The PDK used here is ASAP7 with modified .lib files: the timing, capacitance and power values were changed, while the .lef, .gds and wire RC files are unchanged. All results below are for the modified .lib, and differ from what the original PDK gives.

## config.mk

```make
export PLATFORM = asap7
export DESIGN_NAME = truth_table_scanner
export DESIGN_NICKNAME = d
export VERILOG_FILES = /design/src/rtl/tts_pkg.sv /design/src/rtl/tts_dwell_cnt.sv /design/src/rtl/truth_table_scanner.sv
export SDC_FILE = /design/constraint.sdc
export NUM_CORES = 1
export LEC_CHECK = 0
export ABC_AREA = 1
export BUFFER_PORTS_ARGS = -buffer_cell BUFx4_ASAP7_75t_R
export CAP_MARGIN = 20
export CELL_PAD_IN_SITES_DETAIL_PLACEMENT = 1
export CELL_PAD_IN_SITES_GLOBAL_PLACEMENT = 1
export CORE_MARGIN = 1
export CORE_UTILIZATION = 50
export CORNER = TC
export CTS_CLUSTER_DIAMETER = 10
export DETAILED_ROUTE_END_ITERATION = 16
export HOLD_SLACK_MARGIN = 6.0
export PLACE_DENSITY = 0.91
export RECOVER_POWER = 50
export SLEW_MARGIN = 25
export SYNTH_ARGS = -nofsm -noshare
export SYNTH_HDL_FRONTEND = slang
export SYNTH_HIERARCHICAL = 1
export SYNTH_MINIMUM_KEEP_SIZE = 0
export SYNTH_SLANG_ARGS = --single-unit
export TC_NLDM_LIB_FILES = /design/modified/asap7sc7p5t_AO_RVT_TT_nldm_211120.lib /design/modified/asap7sc7p5t_INVBUF_RVT_TT_nldm_220122.lib /design/modified/asap7sc7p5t_OA_RVT_TT_nldm_211120.lib /design/modified/asap7sc7p5t_SIMPLE_RVT_TT_nldm_211120.lib /design/modified/asap7sc7p5t_SEQ_RVT_TT_nldm_220123.lib
```

## constraint.sdc

```tcl
# times in ps, capacitances in fF
create_clock -name clk -period 420 [get_ports clk]
set_input_delay 84 -clock clk [delete_from_list [all_inputs] [get_ports clk]]
set_output_delay 84 -clock clk [all_outputs]
set_load 1 [all_outputs]
```

## src/rtl/tts_pkg.sv

```systemverilog
// Shared types and constants for the truth table scanner.
//   state_e   : scanner FSM states
//   VEC_COUNT : number of two-input vectors per scan
//   IDX_W     : width of the vector index
package tts_pkg;

    typedef enum logic [1:0] {
        ST_IDLE  = 2'd0,
        ST_DRIVE = 2'd1,
        ST_DONE  = 2'd2
    } state_e;

    localparam int unsigned VEC_COUNT = 4;
    localparam int unsigned IDX_W     = 2;

    localparam logic [IDX_W-1:0] LAST_IDX = IDX_W'(VEC_COUNT - 1);

    typedef logic [VEC_COUNT-1:0] table_t;

endpackage

```

## src/rtl/tts_dwell_cnt.sv

```systemverilog
// Dwell counter: counts 0..DWELL-1 while enabled, then wraps to 0.
//   clk, rst_n : clock, async active-low reset
//   clr        : synchronous clear (wins over en)
//   en         : count enable
//   cnt        : current count (registered)
//   last_c     : combinational strobe, high while cnt == DWELL-1
module tts_dwell_cnt #(
    parameter int unsigned DWELL = 10,
    parameter int unsigned CNT_W = 8
) (
    input  logic             clk,
    input  logic             rst_n,
    input  logic             clr,
    input  logic             en,
    output logic [CNT_W-1:0] cnt,
    output logic             last_c
);

    logic [CNT_W-1:0] cnt_q;
    logic [CNT_W-1:0] cnt_d;

    assign last_c = (cnt_q == CNT_W'(DWELL - 1));
    assign cnt    = cnt_q;

    // Next count: never exceeds DWELL-1.
    always_comb begin
        cnt_d = cnt_q;
        if (clr) begin
            cnt_d = '0;
        end else if (en) begin
            cnt_d = last_c ? '0 : cnt_q + CNT_W'(1);
        end
    end

    always_ff @(posedge clk or negedge rst_n) begin
        if (!rst_n) begin
            cnt_q <= '0;
        end else begin
            cnt_q <= cnt_d;
        end
    end

endmodule

```

## src/rtl/truth_table_scanner.sv

```systemverilog
// Truth table scanner: steps x/y through 00,01,10,11, holds each vector for
// DWELL cycles, samples z in the last cycle of each dwell, and compares the
// captured 4-bit table against an expected table latched at start.
//   clk, rst_n : clock, async active-low reset
//   start      : scan request (ignored unless idle)
//   expected   : expected z per vector, bit i for {x,y}=i
//   z          : output of the experiment under test
//   x, y       : registered stimulus
//   busy       : scan in progress
//   done       : one-cycle completion pulse
//   table_o    : captured z values, bit i for vector i
//   pass       : captured table matched (held until next accepted start)
//   glitch     : (TTS_GLITCH_CHECK_EN only) z moved outside the settle window
// Optional feature macro: TTS_GLITCH_CHECK_EN.
module truth_table_scanner
    import tts_pkg::*;
#(
    parameter int unsigned DWELL = 10,
    parameter int unsigned CNT_W = 8
) (
    input  logic                 clk,
    input  logic                 rst_n,
    input  logic                 start,
    input  logic [VEC_COUNT-1:0] expected,
    input  logic                 z,
    output logic                 x,
    output logic                 y,
    output logic                 busy,
    output logic                 done,
    output logic [VEC_COUNT-1:0] table_o,
`ifdef TTS_GLITCH_CHECK_EN
    output logic                 glitch,
`endif
    output logic                 pass
);

    state_e           state_q, state_d;
    logic [IDX_W-1:0] idx_q, idx_d;
    table_t           exp_q, exp_d;
    table_t           table_q, table_d;
    logic             pass_q, pass_d;
    logic             x_q, x_d;
    logic             y_q, y_d;
    logic             busy_q, busy_d;
    logic             done_q, done_d;

    logic [CNT_W-1:0] cnt;
    logic             last_c;

    tts_dwell_cnt #(
        .DWELL (DWELL),
        .CNT_W (CNT_W)
    ) u_dwell_cnt (
        .clk    (clk),
        .rst_n  (rst_n),
        .clr    (state_q != ST_DRIVE),
        .en     (state_q == ST_DRIVE),
        .cnt    (cnt),
        .last_c (last_c)
    );

`ifdef TTS_GLITCH_CHECK_EN
    logic glitch_q, glitch_d;
    logic z_prev_q;
`else
    // The count only feeds the glitch settle window, absent in this build.
    logic unused_cnt;
    assign unused_cnt = ^cnt;
`endif

    // Next-state, sampling and compare.
    always_comb begin
        state_d = state_q;
        idx_d   = idx_q;
        exp_d   = exp_q;
        table_d = table_q;
        pass_d  = pass_q;
        x_d     = 1'b0;
        y_d     = 1'b0;
        busy_d  = 1'b0;
        done_d  = 1'b0;
`ifdef TTS_GLITCH_CHECK_EN
        glitch_d = glitch_q;
`endif
        case (state_q)
            ST_IDLE: begin
                if (start) begin
                    exp_d   = expected;
                    table_d = '0;
                    pass_d  = 1'b0;
                    idx_d   = '0;
`ifdef TTS_GLITCH_CHECK_EN
                    glitch_d = 1'b0;
`endif
                    state_d = ST_DRIVE;
                end
            end
            ST_DRIVE: begin
                x_d    = idx_q[1];
                y_d    = idx_q[0];
                busy_d = 1'b1;
`ifdef TTS_GLITCH_CHECK_EN
                // First two cycles of a vector are the settle window.
                if ((cnt >= CNT_W'(2)) && (z != z_prev_q)) begin
                    glitch_d = 1'b1;
                end
`endif
                if (last_c) begin
                    table_d[idx_q] = z;
                    if (idx_q == LAST_IDX) begin
                        state_d = ST_DONE;
                    end else begin
                        idx_d = idx_q + IDX_W'(1);
                    end
                end
            end
            ST_DONE: begin
                done_d = 1'b1;
`ifdef TTS_GLITCH_CHECK_EN
                pass_d = (table_q == exp_q) && !glitch_q;
`else
                pass_d = (table_q == exp_q);
`endif
                state_d = ST_IDLE;
            end
            default: begin
                state_d = ST_IDLE;
            end
        endcase
    end

    always_ff @(posedge clk or negedge rst_n) begin
        if (!rst_n) begin
            state_q <= ST_IDLE;
            idx_q   <= '0;
            exp_q   <= '0;
            table_q <= '0;
            pass_q  <= 1'b0;
            x_q     <= 1'b0;
            y_q     <= 1'b0;
            busy_q  <= 1'b0;
            done_q  <= 1'b0;
        end else begin
            state_q <= state_d;
            idx_q   <= idx_d;
            exp_q   <= exp_d;
            table_q <= table_d;
            pass_q  <= pass_d;
            x_q     <= x_d;
            y_q     <= y_d;
            busy_q  <= busy_d;
            done_q  <= done_d;
        end
    end

`ifdef TTS_GLITCH_CHECK_EN
    always_ff @(posedge clk or negedge rst_n) begin
        if (!rst_n) begin
            glitch_q <= 1'b0;
            z_prev_q <= 1'b0;
        end else begin
            glitch_q <= glitch_d;
            z_prev_q <= z;
        end
    end

    assign glitch = glitch_q;
`endif

    assign x       = x_q;
    assign y       = y_q;
    assign busy    = busy_q;
    assign done    = done_q;
    assign table_o = table_q;
    assign pass    = pass_q;

endmodule

```

## asap7_excerpts/config.mk

```make
# Excerpt of asap7/config.mk
# A value set with ?= is a default, which the design's own settings replace.
export DONT_USE_CELLS          = *x1p*_ASAP7* *xp*_ASAP7*
export DONT_USE_CELLS          += SDF* ICG*
export PLACE_DENSITY ?= 0.60
export MIN_ROUTING_LAYER       ?= M2
export MIN_CLK_ROUTING_LAYER   ?= M4
export MAX_ROUTING_LAYER       ?= M7
```

## asap7_excerpts/tech.lef

```lef
# Excerpt of asap7/lef/asap7_tech_1x_201209.lef
LAYER M2
  TYPE ROUTING ;
  DIRECTION HORIZONTAL ;
  WIDTH 0.018 ;
  PITCH 0.045 0.036 ;
END M2
LAYER M3
  TYPE ROUTING ;
  DIRECTION VERTICAL ;
  PITCH 0.036 ;
  WIDTH 0.018 ;
END M3
LAYER M4
  TYPE ROUTING ;
  DIRECTION HORIZONTAL ;
  PITCH 0.048 ;
  WIDTH 0.024 ;
END M4
LAYER M5
  TYPE ROUTING ;
  DIRECTION VERTICAL ;
  PITCH 0.048 ;
  WIDTH 0.024 ;
END M5
LAYER M6
  TYPE ROUTING ;
  DIRECTION HORIZONTAL ;
  PITCH 0.064 ;
  WIDTH 0.032 ;
END M6
LAYER M7
  TYPE ROUTING ;
  DIRECTION VERTICAL ;
  PITCH 0.064 ;
  WIDTH 0.032 ;
  TYPE ROUTING ;
  DIRECTION VERTICAL ;
END M7
# Excerpt of asap7/lef/asap7sc7p5t_28_R_1x_220121a.lef
SITE asap7sc7p5t
  CLASS CORE ;
  SIZE 0.054 BY 0.270 ;
END asap7sc7p5t
```

## asap7_excerpts/setRC.tcl

```tcl
# Excerpt of asap7/setRC.tcl
# kohm/um and fF/um, for estimates until the routed wires are extracted.
set_layer_rc -layer M2 -resistance 4.62311E-02 -capacitance 1.84542E-01
set_layer_rc -layer M3 -resistance 3.63251E-02 -capacitance 1.53955E-01
set_layer_rc -layer M4 -resistance 2.03083E-02 -capacitance 1.89434E-01
set_layer_rc -layer M5 -resistance 1.93005E-02 -capacitance 1.71593E-01
set_layer_rc -layer M6 -resistance 1.18619E-02 -capacitance 1.76146E-01
set_layer_rc -layer M7 -resistance 1.25311E-02 -capacitance 1.47030E-01
set_wire_rc -signal -resistance 3.23151E-02 -capacitance 1.73323E-01
set_wire_rc -clock -resistance 5.13971E-02 -capacitance 1.44549E-01
```

## asap7_excerpts/modified/cells.lib

```liberty
/* modified .lib (not the original values) */
/* Excerpt of the modified library that the flow read. It holds, for a selection of cell families,
   the type with the most instances after synthesis of run 1. It also covers part of the worst setup
   path after layout of run 1. Delay tables are given for some arcs of that path, cut to the rows
   and columns near its slews and loads. Further tables are examples, with their first few index
   points only. Units and nominal conditions, the same in each file, are given once. Everything else
   is left out. */
/* /design/modified/asap7sc7p5t_AO_RVT_TT_nldm_211120.lib (modified) */
library (asap7sc7p5t_AO_RVT_TT_nldm_211120) {
  delay_model : table_lookup;
  capacitive_load_unit (1,ff);
  leakage_power_unit : "1pW";
  time_unit : "1ps";
  voltage_unit : "1V";
  input_threshold_pct_fall : 50;
  input_threshold_pct_rise : 50;
  nom_voltage : 0.7;
  output_threshold_pct_fall : 50;
  output_threshold_pct_rise : 50;
  slew_lower_threshold_pct_fall : 10;
  slew_lower_threshold_pct_rise : 10;
  slew_upper_threshold_pct_fall : 90;
  slew_upper_threshold_pct_rise : 90;
  lu_table_template (delay_template_7x7_x1) {
    variable_1 : input_net_transition;
    variable_2 : total_output_net_capacitance;
  }
  cell (AO21x2_ASAP7_75t_R) {
    area : 0.10206;
    leakage_power () {
      value : 131.506;
    }
    pin (Y) {
      direction : output;
      function : "(A1 * A2) + (B)";
      max_capacitance : 92.16;
      timing () {
        related_pin : "A1";
        timing_sense : positive_unate;
        timing_type : combinational;
        cell_rise (delay_template_7x7_x1) {
          index_1 ("5, 10");
          index_2 ("1.44, 2.88");
          values ( \
            "19.8785, 23.4651", \
            "21.0015, 24.5818" \
          );
        }
      }
    }
    pin (A1) {
      direction : input;
      capacitance : 0.762184;
    }
    pin (A2) {
      direction : input;
      capacitance : 0.783366;
    }
    pin (B) {
      direction : input;
      capacitance : 0.784251;
    }
  }
}
/* /design/modified/asap7sc7p5t_INVBUF_RVT_TT_nldm_220122.lib (modified) */
library (asap7sc7p5t_INVBUF_RVT_TT_nldm_211120) {
  lu_table_template (delay_template_7x7_x1) {
    variable_1 : input_net_transition;
    variable_2 : total_output_net_capacitance;
  }
  cell (BUFx4_ASAP7_75t_R) {
    area : 0.10206;
    pin (Y) {
      direction : output;
      function : "A";
      max_capacitance : 184.32;
      timing () {
        related_pin : "A";
        timing_sense : positive_unate;
        timing_type : combinational;
        cell_rise (delay_template_7x7_x1) {
          index_1 ("10, 20, 40, 80");
          index_2 ("2.88, 5.76");
          values ( \
            "19.8189, 22.9332", \
            "22.6021, 25.5726", \
            "27.7763, 30.7471", \
            "35.6217, 38.7422" \
          );
        }
      }
    }
    pin (A) {
      direction : input;
      capacitance : 0.533363;
    }
  }
  cell (BUFx6f_ASAP7_75t_R) {
    area : 0.1458;
    leakage_power () {
      value : 401.087;
    }
    pin (Y) {
      direction : output;
      function : "A";
      max_capacitance : 184.32;
    }
    pin (A) {
      direction : input;
      capacitance : 1.19084;
    }
  }
  cell (INVx1_ASAP7_75t_R) {
    area : 0.04374;
    leakage_power () {
      value : 49.624;
    }
    pin (Y) {
      direction : output;
      function : "!A";
      max_capacitance : 46.08;
      timing () {
        related_pin : "A";
        timing_sense : negative_unate;
        timing_type : combinational;
        cell_rise (delay_template_7x7_x1) {
          index_1 ("20, 40");
          index_2 ("2.88, 5.76");
          values ( \
            "13.757, 21.0974", \
            "18.3535, 25.9752" \
          );
        }
      }
    }
    pin (A) {
      direction : input;
      capacitance : 0.830704;
    }
  }
}
/* /design/modified/asap7sc7p5t_OA_RVT_TT_nldm_211120.lib (modified) */
library (asap7sc7p5t_OA_RVT_TT_nldm_211120) {
  lu_table_template (delay_template_7x7_x1) {
    variable_1 : input_net_transition;
    variable_2 : total_output_net_capacitance;
  }
  cell (OAI21x1_ASAP7_75t_R) {
    area : 0.11664;
    leakage_power () {
      value : 133.081;
    }
    pin (Y) {
      direction : output;
      function : "(!A1 * !A2) + (!B)";
      max_capacitance : 46.08;
      timing () {
        related_pin : "A1";
        timing_sense : negative_unate;
        timing_type : combinational;
        cell_rise (delay_template_7x7_x1) {
          index_1 ("5, 10");
          index_2 ("0.72, 1.44");
          values ( \
            "9.09181, 11.5996", \
            "10.4268, 12.9598" \
          );
        }
      }
    }
    pin (A1) {
      direction : input;
      capacitance : 1.54624;
    }
    pin (A2) {
      direction : input;
      capacitance : 1.32397;
    }
    pin (B) {
      direction : input;
      capacitance : 1.73846;
    }
  }
}
/* /design/modified/asap7sc7p5t_SIMPLE_RVT_TT_nldm_211120.lib (modified) */
library (asap7sc7p5t_SIMPLE_RVT_TT_nldm_211120) {
  lu_table_template (delay_template_7x7_x1) {
    variable_1 : input_net_transition;
    variable_2 : total_output_net_capacitance;
  }
  power_lut_template (power_template_7x7_x1) {
    variable_1 : input_transition_time;
    variable_2 : total_output_net_capacitance;
  }
  cell (AND2x2_ASAP7_75t_R) {
    area : 0.08748;
    leakage_power () {
      value : 109.344;
    }
    pin (Y) {
      direction : output;
      function : "(A * B)";
      max_capacitance : 92.16;
      timing () {
        related_pin : "A";
        timing_sense : positive_unate;
        timing_type : combinational;
        cell_rise (delay_template_7x7_x1) {
          index_1 ("5, 10, 20");
          index_2 ("1.44, 2.88");
          values ( \
            "10.7919, 12.7819", \
            "11.4646, 13.4486", \
            "12.7467, 14.7273" \
          );
        }
      }
      internal_power () {
        related_pin : "B";
        rise_power (power_template_7x7_x1) {
          index_1 ("5, 10, 20");
          index_2 ("1.44, 2.88");
          values ( \
            "0.119066, 0.124456", \
            "0.116766, 0.122097", \
            "0.112624, 0.115718" \
          );
        }
      }
    }
    pin (A) {
      direction : input;
      capacitance : 0.468826;
    }
    pin (B) {
      direction : input;
      capacitance : 0.510532;
    }
  }
  cell (NAND2x1_ASAP7_75t_R) {
    area : 0.08748;
    leakage_power () {
      value : 60.2154;
    }
    pin (Y) {
      direction : output;
      function : "(!A) + (!B)";
      max_capacitance : 46.08;
      timing () {
        related_pin : "A";
        timing_sense : negative_unate;
        timing_type : combinational;
        cell_rise (delay_template_7x7_x1) {
          index_1 ("5, 10, 20");
          index_2 ("0.72, 1.44");
          values ( \
            "6.33003, 8.13819", \
            "7.37642, 9.24394", \
            "9.60793, 11.4402" \
          );
        }
      }
      internal_power () {
        related_pin : "B";
        rise_power (power_template_7x7_x1) {
          index_1 ("5, 10");
          index_2 ("0.72, 1.44, 2.88");
          values ( \
            "0.155116, 0.161286, 0.166284", \
            "0.149014, 0.153848, 0.15944" \
          );
        }
      }
    }
    pin (A) {
      direction : input;
      capacitance : 1.29714;
    }
    pin (B) {
      direction : input;
      capacitance : 1.29733;
    }
  }
  cell (NOR2x1_ASAP7_75t_R) {
    area : 0.08748;
    leakage_power () {
      value : 58.2646;
    }
    pin (Y) {
      direction : output;
      function : "(!A * !B)";
      max_capacitance : 46.08;
      timing () {
        related_pin : "A";
        timing_sense : negative_unate;
        timing_type : combinational;
        cell_rise (delay_template_7x7_x1) {
          index_1 ("5, 10, 20");
          index_2 ("0.72, 1.44, 2.88");
          values ( \
            "7.21701, 9.39869, 13.6966", \
            "8.38622, 10.5851, 14.9054", \
            "10.2426, 12.6894, 17.0329" \
          );
        }
      }
    }
    pin (A) {
      direction : input;
      capacitance : 1.27173;
    }
    pin (B) {
      direction : input;
      capacitance : 1.29182;
    }
  }
  cell (OR3x1_ASAP7_75t_R) {
    area : 0.08748;
    leakage_power () {
      value : 74.0899;
    }
    pin (Y) {
      direction : output;
      function : "(A) + (B) + (C)";
      max_capacitance : 46.08;
      timing () {
        related_pin : "A";
        timing_sense : positive_unate;
        timing_type : combinational;
        cell_rise (delay_template_7x7_x1) {
          index_1 ("5, 10");
          index_2 ("0.72, 1.44");
          values ( \
            "11.8412, 14.5648", \
            "13.3326, 16.0511" \
          );
        }
      }
    }
    pin (A) {
      direction : input;
      capacitance : 0.644745;
    }
    pin (B) {
      direction : input;
      capacitance : 0.602838;
    }
    pin (C) {
      direction : input;
      capacitance : 0.603149;
    }
  }
  cell (TIEHIx1_ASAP7_75t_R) {
    area : 0.04374;
    leakage_power () {
      value : 0.640088;
    }
    pin (H) {
      direction : output;
      function : "1";
    }
  }
  cell (XNOR2x2_ASAP7_75t_R) {
    area : 0.16038;
    leakage_power () {
      value : 250.729;
    }
    pin (Y) {
      direction : output;
      function : "(A * B) + (!A * !B)";
      max_capacitance : 92.16;
      timing () {
        related_pin : "A";
        timing_sense : positive_unate;
        timing_type : combinational;
        when : "B";
        cell_rise (delay_template_7x7_x1) {
          index_1 ("5, 10");
          index_2 ("1.44, 2.88");
          values ( \
            "17.4284, 20.3697", \
            "18.3473, 21.2882" \
          );
        }
      }
    }
    pin (A) {
      direction : input;
      capacitance : 1.12828;
    }
    pin (B) {
      direction : input;
      capacitance : 1.0908;
    }
  }
}
/* /design/modified/asap7sc7p5t_SEQ_RVT_TT_nldm_220123.lib (modified) */
library (asap7sc7p5t_SEQ_RVT_TT_nldm_220123) {
  lu_table_template (delay_template_7x7) {
    variable_1 : input_net_transition;
    variable_2 : total_output_net_capacitance;
  }
  power_lut_template (passive_power_template_7x1) {
    variable_1 : input_transition_time;
  }
  cell (DFFASRHQNx1_ASAP7_75t_R) {
    area : 0.37908;
    leakage_power () {
      value : 297.212;
    }
    pin (QN) {
      direction : output;
      function : "IQN";
      max_capacitance : 46.08;
      timing () {
        related_pin : "CLK";
        timing_sense : non_unate;
        timing_type : rising_edge;
        cell_fall (delay_template_7x7) {
          index_1 ("40, 80");
          index_2 ("0.72, 1.44, 2.88");
          values ( \
            "47.9128, 52.3502, 59.2602", \
            "54.144, 58.5961, 65.508" \
          );
        }
      }
    }
    pin (CLK) {
      direction : input;
      capacitance : 0.523076;
      internal_power () {
        when : "(!D * !RESETN * !SETN * !QN)";
        rise_power (passive_power_template_7x1) {
          index_1 ("5, 10, 20");
          values ( \
            "0.328427, 0.324853, 0.31885" \
          );
        }
      }
    }
    pin (D) {
      direction : input;
      capacitance : 0.634697;
    }
    pin (RESETN) {
      direction : input;
      capacitance : 0.835963;
    }
    pin (SETN) {
      direction : input;
      capacitance : 1.21978;
    }
    ff (IQN,IQNN) {
      clear : "!SETN";
      clocked_on : "CLK";
      next_state : "!D";
      preset : "!RESETN";
    }
  }
}
```

Results with the modified .lib:
# Yosys cells after proc, flatten, opt, wreduce, memory -nomap -nowiden

Cells that the tools add are included.

Register bits after elaboration: 25
Output and inout bits: 9
Logic and storage cells: 57
Input bits: 8

Multiplexer cells: 23
Eq/ne operators: 10
Reductions and logical operators: 10
Order comparisons: 2
Add/sub/neg operators: 2

Operators with widths:

| operator                                                                            | number |
|---|---|
| 8-bit 2-to-1 mux                                                                    | 3 |
| 2-bit 2-to-1 mux                                                                    | 6 |
| 8-bit by 1-bit adder with 8-bit output, second input constant                       | 1 |
| 8-bit by 4-bit == test with 1-bit output, second input constant                     | 1 |
| 4-bit 2-to-1 mux                                                                    | 2 |
| 2-bit != test, second input constant                                                | 4 |
| 2-bit one-hot mux with 2 select lines                                               | 2 |
| 4-bit one-hot mux with 2 select lines                                               | 1 |
| 1-bit 2-to-1 mux                                                                    | 6 |
| 3-bit AND reduction                                                                 | 2 |
| 2-bit nonzero test                                                                  | 3 |
| 4-bit bitwise mux                                                                   | 1 |
| 2-bit == test, second input constant                                                | 2 |
| 4-bit == test                                                                       | 1 |
| 2-bit AND reduction                                                                 | 2 |
| 4-bit AND reduction                                                                 | 1 |
| 2-bit by 3-bit less-than comparator with 1-bit output, second input constant        | 1 |
| 2-bit by 1-bit adder with 2-bit output, second input constant                       | 1 |
| 1-bit demux with 2-bit select                                                       | 1 |
| 2-bit by 1-bit == test with 1-bit output, second input constant                     | 1 |
| 2-bit by 1-bit greater-or-equal comparator with 1-bit output, second input constant | 1 |
| 2-bit zero test                                                                     | 1 |
| 2-bit by 1-bit != test with 1-bit output, second input constant                     | 1 |
| 1-bit one-hot mux with 2 select lines                                               | 1 |
| 1-bit logical AND                                                                   | 1 |

# Logic depth before layout (Yosys ltp)

Gate-level depths: netlist of run 1.

Depth after elaboration: 7
Gate-level depth with buffers: 9
Depth with buffers taken out: 9

# By module

The synthesis of run 1 kept the hierarchy.

Modules (own cells, without submodules):

| module              | cells each | seq. area each (um2) | area an instance (um2) | times used |
|---|---|---|---|---|
| truth_table_scanner | 103        | 6.444                | 14.026                 | 1 |
| tts_dwell_cnt       | 63         | 3.033                | 8.296                  | 1 |

# Worst setup path after synthesis of run 1

OpenSTA, ideal clock, no wires.

Path kind: register to register
Start: register state_q[0]
End: register u_dwell_cnt.cnt_q[1], in the netlist u_dwell_cnt/cnt[1]
Setup time: 13.7 ps
Slack: 236.2 ps
Cell stages (with the launch flop): 9
Arrival: 170.2 ps
Path through: DFFASRHQNx1 INVx2 AND2x2 INVx1 INVx3 NAND2x2 AO21x1 AND2x2 AND2x4

Cells in the longest elaborated chain, start to end: 2

RTL lines:

| what                                                                                                 | line                                                 | text |
|---|---|---|
| start: declaration                                                                                   | truth_table_scanner.sv:37                            | `state_e state_q, state_d;` |
| start signal: assignment                                                                             | truth_table_scanner.sv:144                           | `state_q <= state_d;` |
| 2-bit by 1-bit != test with 1-bit output or 2-bit by 1-bit == test with 1-bit output (tied branches) | truth_table_scanner.sv:56, truth_table_scanner.sv:57 |  |
| 8-bit 2-to-1 mux or 2-bit nonzero test (tied branches)                                               | n/a                                                  |  |
| end signal: assignment                                                                               | tts_dwell_cnt.sv:39                                  | `cnt_q <= cnt_d;` |
| end: declaration                                                                                     | tts_dwell_cnt.sv:19                                  | `logic [CNT_W-1:0] cnt_q;` |

Several ways; a longest one is shown, not always the timed one.
A chain may end at the register's enable or synchronous reset.

# Worst setup path after layout of run 1

Start: register table_q[1], in the netlist table_o[1]
End: output table_o[1]

RTL lines:

| what                     | line                       | text |
|---|---|---|
| start: declaration       | truth_table_scanner.sv:40  | `table_t table_q, table_d;` |
| start signal: assignment | truth_table_scanner.sv:147 | `table_q <= table_d;` |
| end: declaration         | truth_table_scanner.sv:30  | `output logic [VEC_COUNT-1:0] table_o,` |

No word-level cell between the ends.

# Cells and area after synthesis of run 1, for the excerpt's cell types

Cells by type:

| cell             | number | total area (um2) |
|---|---|---|
| NAND2x1          | 41     | 3.587 |
| INVx1            | 26     | 1.137 |
| DFFASRHQNx1      | 25     | 9.477 |
| AND2x2           | 14     | 1.225 |
| NOR2x1           | 5      | 0.437 |
| XNOR2x2          | 3      | 0.481 |
| AO21x2           | 3      | 0.306 |
| OR3x1            | 3      | 0.262 |
| BUFx6f           | 2      | 0.292 |
| TIEHIx1          | 2      | 0.087 |
| OAI21x1          | 1      | 0.117 |
| other types (14) | 41     | 4.913 |
| total            | 166    | 22.322 |

# Slew, load and delay along the final worst setup path of run 1

Loads are pin plus wire capacitance. Wire resistance can move a delay away from a plain table lookup.

Path kind: register to output
Launch clock arrival: 43.3 ps

Arcs:

| cell        | arc     | edge in and out | wire delay to the input (ps) | input transition (ps) | output load (fF) | cell delay (ps) | arrival at the output (ps) |
|---|---|---|---|---|---|---|---|
| DFFASRHQNx1 | CLK->QN | rise->fall      | 0.0                          | 44.2                  | 2.39             | 57.4            | 100.7 |
| INVx1       | A->Y    | fall->rise      | 0.2                          | 26.9                  | 3.88             | 17.8            | 118.7 |
| BUFx4       | A->Y    | rise->rise      | 0.3                          | 26.0                  | 1.10             | 22.3            | 141.3 |

Arrival: 141.4 ps
Required time: 336.0 ps
Slack: 194.6 ps

Results with the modified .lib:
==> results of run 1 <==
==> layout by cell type, fill, tap and decap left out <==
cell / n
XNOR2x2: 3
OAI21x1: 1
OR3x1: 3
BUFx4: 15
INVx2: 2
AND2x4: 6
NAND3x1: 6
INVx3: 2
INVx1: 25
AO21x1: 2
TIEHIx1: 25
NOR2x1: 5
NAND3x2: 1
NAND2x2: 5
AND4x1: 2
BUFx2: 4
AND2x2: 14
DFFASRHQNx1: 25
NAND2x1: 41
NOR2x2: 1
AND3x2: 1
AO21x2: 3
AND5x1: 1
AND3x1: 10
==> layer usage <==
layer  vias to the layer above  share of wire, %
M1                         543                 -
M2                         800                37
M3                          58                56
M4                           6               6.3
M5                           0              0.73
M6                           0                 0
M7                           -                 0
==> state kept, by name, indices dropped and copies added, names as in the netlist, 2 cells and up <==
signal,cells
u_dwell_cnt/cnt,8
exp_q,4
table_o,4
idx_q,2
state_q,2
==> final cells by class <==
cell class                      count  area, µm²
Tap cell                           48      1.400
Sequential cell                    25      9.477
Clock buffer                        3     0.2187
Inverter                           28      1.283
Multi-Input combinational cell    105      10.89
Tie cell                           25      1.094
Clock inverter                      1    0.07290
Timing Repair Buffer               16      1.604
Fill cell                         321      17.00
==> per-stage QoR <==
stage	worst slack [ps]	total power, mW	instance area, µm²
floorplan	236.2	0.2827	23.28
global placement	222.1	0.3011	25.78
detailed placement	215.5	0.3067	25.78
CTS	197.4	0.3395	26.07
global route	190.8	0.3495	26.04
finish	194.6	0.3385	26.04
==> worst min path at each step <==
| stage | cells after the start | end | start | slack [ps] |
|---|---|---|---|---|
| 2_1_floorplan | 2 | u_dwell_cnt/cnt[6] | u_dwell_cnt/cnt[6] | 52 |
| 3_3_place_gp | 2 | u_dwell_cnt/cnt[6] | u_dwell_cnt/cnt[6] | 54 |
| 3_5_place_dp | 2 | u_dwell_cnt/cnt[6] | u_dwell_cnt/cnt[6] | 55 |
| 4_1_cts | 1 | exp_q[0] | rst_n | 47 |
| 5_1_grt | 1 | done | rst_n | 51 |
| 6_report | 1 | done | rst_n | 50 |
==> critical path: cells and delay by family (launching register included) <==
kind | cells | cell delay, ps
DFF | 1 | 57
buffers and inverters | 2 | 40
==> report_power, final <==
| part | internal, mW | switching (mW) | total, mW | leakage [nW] |
|---|---|---|---|---|
| Clock | 0.00981 | 0.0250 | 0.0348 | 0.275 |
| Combinational | 0.0670 | 0.0998 | 0.167 | 11.1 |
| Sequential | 0.108 | 0.0285 | 0.137 | 4.11 |
==> results_dict.tcl, run 1 <==
set metrics [dict create \
    maxSlewViolCount 0 \
    clkTransAtPathRegs_ps 45 \
    critPathKind "flip-flop to output port" \
    cts_tree "done" \
    setup-tns-final_ps 0 \
    cts_root_buffer "BUFx2" \
    top_usage_layer "M3" \
    clockBufferDepth 2 \
    grtUsagem2_pct 14.50 \
    dpl.cell_count 247 \
    insertion_delay_ps 43 \
    dr.pass1.iters 2 \
    fmax_ghz 4.437 \
    status "finished clean" \
    holdCritPathClass "input pin to asynchronous set/reset pin" \
    grt_max_degree 26 \
    route.m3.wl_um 229 \
    maxCapViolations 0 \
    syn_avg_cell_area_um2 0.1350 \
    dieHeight_um 8.675 \
    ir_worst_vdd_mv 2.569 \
    io_buffers 16 \
    ant_nets 0 \
    endpoint "table_o[1]" \
    pin_count 17 \
    vias_per_cell 5.606 \
    gp_congestion 0.5134 \
    reg2reg_from "state_q[1]" \
    slowest_delay_ps 57 \
    min_period_over_period_pct 53.66 \
    reg2regPathDepth 8 \
    crit_chain "INVx1 > BUFx4" \
    hold_violations 0 \
    hpwlAfterDp_um 338.1 \
    dr_wl_m4_um 26 \
    start_kind "flip-flop" \
    track_usage_pct 6.929 \
    fin_skew_ps 7.940 \
    power_leakage_nw 15.46 \
    slew-limit-headroom_pct 68.62 \
    drive_gt1_share_pct 28.08 \
    use_m4_pct 1.729 \
    hold_buffers 0 \
    whs_ps 50.18 \
    post_cts.repair.setup_buffers 0 \
    cp_max_fo 3 \
    final_nets 212 \
    grt_overflow 0 \
    r2r_setup_slack_ps 201 \
    r2r_end "u_dwell_cnt/cnt[6]" \
    ctsResizeCount 0 \
    rsz0062_at_grt "false" \
    setup_viol 0 \
    rows 24 \
    fin_crit_ps 225.4 \
    ys_warn_count 33 \
    syn_inst 165 \
    worst_pin_slew_ps 100.4 \
    fin_cells 251 \
    area_growth_pct 16.89 \
    syn_area_um2 22.28 \
    grt_pass1_wl_um 670 \
    wl_m2_um 153 \
    vias 1407 \
    initial_utilization_pct 51.76 \
    die-area_um2 75.26 \
    dieWidth_um 8.675 \
    critPathLaunch "table_o[1]" \
    cts_made_buffers 3 \
    drtIter0Drc 25 \
    grt_pass1_vias 1438 \
    fin_util_pct 60.50 \
    grtUsagem3_pct 15.64 \
    post_drt_wl_per_cell_um 1.641 \
    cp.required_ps 336 \
    end_kind "output port" \
    routed_wirelength_um 412 \
    core_region_area_um2 43.04 \
    cellPowerDensity_nw_per_um2 13000 \
    drcViolationCount 0 \
    cts_max_level 1 \
    cp.arrival_ps 141 \
    diodes 0 \
    crit_slowest_cell "DFFASRHQNx1" \
    cts_sinks 25 \
]
Note: power is estimated with default switching activity, not from simulation.
==> run 2, diff against run 1 <==
Settings changed: CORE_UTILIZATION 50 to 42, PLACE_DENSITY 0.91 to 0.82.
Clock period 420 ps to 190 ps, I/O delays scaled along.
Results with the modified .lib:
==> results_dict.tcl, run 2 (synthesis gave the netlist of run 1 again) <==
set metrics [dict create \
    status "finished clean" \
    area_growth_pct 20.88 \
    cts_root_buffer "BUFx2" \
    ctsResizeCount 0 \
    min_period_over_period_pct 94.72 \
    cellPowerDensity_nw_per_um2 28710 \
    pin_count 17 \
    vias_per_cell 5.553 \
    reg2regPathDepth 9 \
    rsz0062_at_grt "false" \
    gp_congestion 0.4952 \
    grt_max_degree 26 \
    cp_max_fo 9 \
    drive_gt1_share_pct 31.13 \
    worst_pin_slew_ps 97.66 \
    drtIter0Drc 48 \
    cts_sinks 25 \
    fin_skew_ps 4.568 \
    dieWidth_um 9.283 \
    hold_buffers 1 \
    cts_max_level 1 \
    cts_made_buffers 3 \
    ir_worst_vdd_mv 4.851 \
    setup-tns-final_ps 0 \
    hold_violations 0 \
    finalPower_mw 0.7732 \
    critPathKind "flip-flop to flip-flop" \
    dieHeight_um 9.283 \
    setup_viol 0 \
    initial_utilization_pct 43.86 \
    die-area_um2 86.17 \
    post_drt_wl_per_cell_um 1.542 \
    dr.pass1.iters 2 \
    rows 26 \
    start_kind "flip-flop" \
    layout_commonest_cell "NAND2x1" \
    routed_wirelength_um 407 \
    drcViolationCount 0 \
    post_cts.repair.setup_buffers 0 \
    maxCapViolations 0 \
    grt_pass1_vias 1424 \
    io_buffers 16 \
    maxSlewViolCount 0 \
    fmax_ghz 5.557 \
    final_nets 221 \
    grt_overflow 0 \
    cts_tree "done" \
    vias 1466 \
    fin_crit_ps 180.0 \
    track_usage_pct 6.136 \
    power_leakage_nw 16.72 \
    cp.arrival_ps 208 \
    slew-limit-headroom_pct 69.48 \
    end_kind "flip-flop" \
    ant_nets 0 \
    core_region_area_um2 50.80 \
    cp.required_ps 218 \
    largest_reg_flops 8 \
    holdCritPathClass "input pin to asynchronous set/reset pin" \
    hpwlAfterDp_um 332.8 \
    grt_pass1_wl_um 669 \
    clockBufferDepth 2 \
    layout_common_cells "NAND2x1 (41), INVx1 (25), DFFASRHQNx1 (25), TIEHIx1 (25), BUFx4 (15)" \
    clkTransAtPathRegs_ps 35 \
    insertion_delay_ps 40 \
    diodes 0 \
]
-- run 2: area by class of cell --
class	instances	area, µm²
tap	52	1.516
sequential	25	9.477
inverter	28	1.283
clock buffer	4	0.2916
tie	25	1.094
fill	363	23.87
multi-input combinational	105	10.89
timing repair buffer	25	2.377
-- run 2: worst max-delay path, stage by stage, from the launching register on --
cell	delay (ps)
DFFASRHQNx1	56
INVx2	7
AND2x2	16
INVx1	13
INVx3	10
NAND2x2	20
AND2x4	16
NAND2x2	5
NAND2x1	6
AND3x2	15
-- run 2: routing by layer --
| layer | global-route usage, % | wire (µm) | part of all wire (%) | up-vias |
|---|---|---|---|---|
| M1 | - | - | - | 561 |
| M2 | 13.68 | 162 | 40 | 832 |
| M3 | 12.63 | 212 | 52 | 61 |
| M4 | 1.275 | 20 | 4.9 | 12 |
| M5 | 2.170 | 12 | 2.9 | 0 |
| M6 | 0 | 0 | 0 | 0 |
| M7 | 0 | 0 | 0 | - |
-- run 2: final timing paths --
| kind | start | to | slack [ps] |
|---|---|---|---|
| worst max register to register | state_q[0] | u_dwell_cnt/cnt[6] | 10 |
| max in group asynchronous | rst_n | pass | 142 |
| min in group clk | expected[3] | exp_q[3] | 22 |
| worst min register to register | state_q[1] | busy | 50 |
| worst min-delay path | rst_n | idx_q[1] | 22 |
| worst max-delay path | state_q[0] | u_dwell_cnt/cnt[6] | 10 |
-- run 2: metrics by stage --
stage	util, %	setup slack, ps	cells	hold WS, ps	instance area, µm²
4_1_cts	53.07	10.60	264	15.08	26.96
5_1_grt	53.01	6.959	264	18.48	26.93
3_3_place_gp	52.35	20.88	259	49.61	26.59
2_1_floorplan	-	6.165	188	21.92	23.28
6_report	53.01	10.04	264	21.52	26.93
3_5_place_dp	52.35	16.27	259	51.49	26.59
-- run 2: power breakdown --
group | internal, mW | switching (mW) | leakage, nW
sequential | 0.240 | 0.0467 | 4.11
clock | 0.0254 | 0.0500 | 0.267
combinational | 0.169 | 0.242 | 12.3
==> run 3, diff against run 2 <==
Settings changed: PLACE_DENSITY 0.82 to 0.83, SYNTH_HIERARCHICAL 1 to unset, SYNTH_MINIMUM_KEEP_SIZE 0 to unset.
Results with the modified .lib:
==> results_dict.tcl, run 3 <==
set metrics [dict create \
    status "finished clean" \
    track_usage_pct 5.739 \
    dr.pass1.iters 2 \
    gp_congestion 0.4872 \
    cp.required_ps 221 \
    clkTransAtPathRegs_ps 36 \
    insertion_delay_ps 40 \
    vias_per_cell 5.408 \
    vias 1233 \
    synth_top_area_share_pct 49.77 \
    largest_reg_flops 8 \
    ir_worst_vdd_mv 4.793 \
    hold_buffers 1 \
    reg2reg_from "u_dwell_cnt.cnt[3]" \
    ys_seq_area_share_pct 49.77 \
    synth-async-reset-ratio_pct 100.0 \
    grt_overflow 0 \
    ant_nets 0 \
    critPathLaunch "u_dwell_cnt.cnt[3]" \
    hpwlAfterDp_um 267.9 \
    diodes 0 \
    pin_count 17 \
    min_period_over_period_pct 94.82 \
    fin_skew_ps 4.282 \
    critPathKind "flip-flop to flip-flop" \
    cts_sinks 25 \
    die-area_um2 76.27 \
    setup_viol 0 \
    hp-start "expected[2]" \
    synth_area_leaders "DFFASRHQNx1 (50%), NAND2x1 (7.8%), AND3x1 (6.9%)" \
    drive_gt1_share_pct 26.67 \
    synth.most_common_cell "DFFASRHQNx1" \
    drcViolationCount 0 \
    cts_root_buffer "BUFx2" \
    cts_made_buffers 3 \
    slew-limit-headroom_pct 70.28 \
    area_growth_pct 22.21 \
    setup-tns-final_ps 0 \
    fin_crit_ps 180.2 \
    core_region_area_um2 43.39 \
    syn_avg_cell_area_um2 0.1410 \
    dieWidth_um 8.733 \
    rows 24 \
    ys_warn_count 1 \
    final_nets 189 \
    ys_ff_latch 25 \
    syn_inst 135 \
    cp.arrival_ps 211 \
    ys_top_cells_by_count "DFFASRHQNx1 (25), INVx1 (24), NAND2x1 (17), AND3x1 (15)" \
    clockBufferDepth 2 \
    fin_area_um2 23.27 \
    drtIter0Drc 14 \
    cp_max_fo 6 \
    dpl_cell_area_um2 22.96 \
    holdCritPathClass "input pin to flip-flop" \
    grt_max_degree 26 \
    cts_tree "done" \
    maxSlewViolCount 0 \
    cellPowerDensity_nw_per_um2 29310 \
    routed_wirelength_um 333 \
    dieHeight_um 8.733 \
    grt_pass1_wl_um 555 \
    io_buffers 16 \
    worst_pin_slew_ps 95.10 \
    synth_flop_cell "DFFASRHQNx1" \
    rsz0062_at_grt "false" \
    initial_utilization_pct 43.88 \
    min_to "exp_q[2]" \
    hold_path_depth 2 \
    layout_common_cells "DFFASRHQNx1 (25), TIEHIx1 (25), INVx1 (24)" \
    cts_max_level 1 \
    fmax_ghz 5.551 \
    power_leakage_nw 14.00 \
    ctsResizeCount 0 \
    hold_violations 0 \
    r2r_end "idx_q[0]" \
    syn_area_um2 19.04 \
    post_cts.repair.setup_buffers 0 \
    end_kind "flip-flop" \
    ys_types 23 \
    yosysTopAreaCell "DFFASRHQNx1" \
    maxCapViolations 0 \
    r2r_setup_slack_ps 10 \
    start_kind "flip-flop" \
    grt_pass1_vias 1242 \
    reg2regPathDepth 9 \
    post_drt_wl_per_cell_um 1.461 \
]
==> run 3: layout make-up <==
class / count / area (µm²)
flip-flops and latches: 25 / 9.477
repair buffers: 21 / 1.997
inverters: 27 / 1.268
tie cells: 25 / 1.094
well taps: 48 / 1.400
multi-input cells: 78 / 7.742
clock buffers: 4 / 0.2916
fillers: 317 / 20.12
==> run 3: critical path, stage by stage, from the launching register on <==
cell	delay [ps]
DFFASRHQNx1	56
INVx1	14
AND2x2	12
AND2x2	11
NAND2x1	8
NAND2x2	10
AND3x1	30
INVx1	11
NAND2x1	7
AND2x4	10
==> run 3: where the power goes <==
part	leakage [nW]	switching, mW	internal (mW)
clock	0.267	0.0505	0.0254
combinational	9.71	0.184	0.147
sequential	4.02	0.0440	0.231
total	14.0	0.279	0.403
==> run 3: how the worst max path moves through the flow <==
stage	end	slack, ps	cells past startpoint
3_5_place_dp	idx_q[0]	13	9
6_report	idx_q[0]	10	9
4_1_cts	idx_q[0]	10	9
5_1_grt	idx_q[0]	5	9
2_1_floorplan	idx_q[0]	24	10
3_3_place_gp	idx_q[0]	17	9
==> run 3: cell families after synthesis <==
| family | Yosys count | synth area share, % |
|---|---|---|
| buffers and inverters | 31 | 9.342 |
| other | 1 | 0.2297 |
| AND/OR/NAND/NOR | 59 | 29.40 |
| flip-flops | 25 | 49.77 |
| AO/OA/AOI/OAI | 14 | 7.044 |
| XOR/XNOR | 5 | 4.211 |
==> run 3: through the flow <==
| stage | instances | setup WS [ps] | power (mW) | utilization, % | hold WS (ps) |
|---|---|---|---|---|---|
| CTS | 228 | 9.830 | 0.6875 | 53.76 | 15.99 |
| finish | 228 | 9.839 | 0.6819 | 53.63 | 18.57 |
| global placement | 223 | 16.54 | 0.6080 | 52.92 | 47.03 |
| global route | 228 | 4.948 | 0.7047 | 53.63 | 17.73 |
| floorplan | 159 | 23.92 | 0.5602 | - | 21.92 |
| detailed placement | 223 | 13.15 | 0.6153 | 52.92 | 49.00 |
==> run 3: layer usage <==
| layer | vias up | GRT usage (%) | wire, µm |
|---|---|---|---|
| M1 | 483 | - | - |
| M2 | 682 | 12.00 | 133 |
| M3 | 52 | 11.73 | 163 |
| M4 | 16 | 1.769 | 21 |
| M5 | 0 | 2.469 | 15 |
| M6 | 0 | 0 | 0 |
| M7 | - | 0 | 0 |
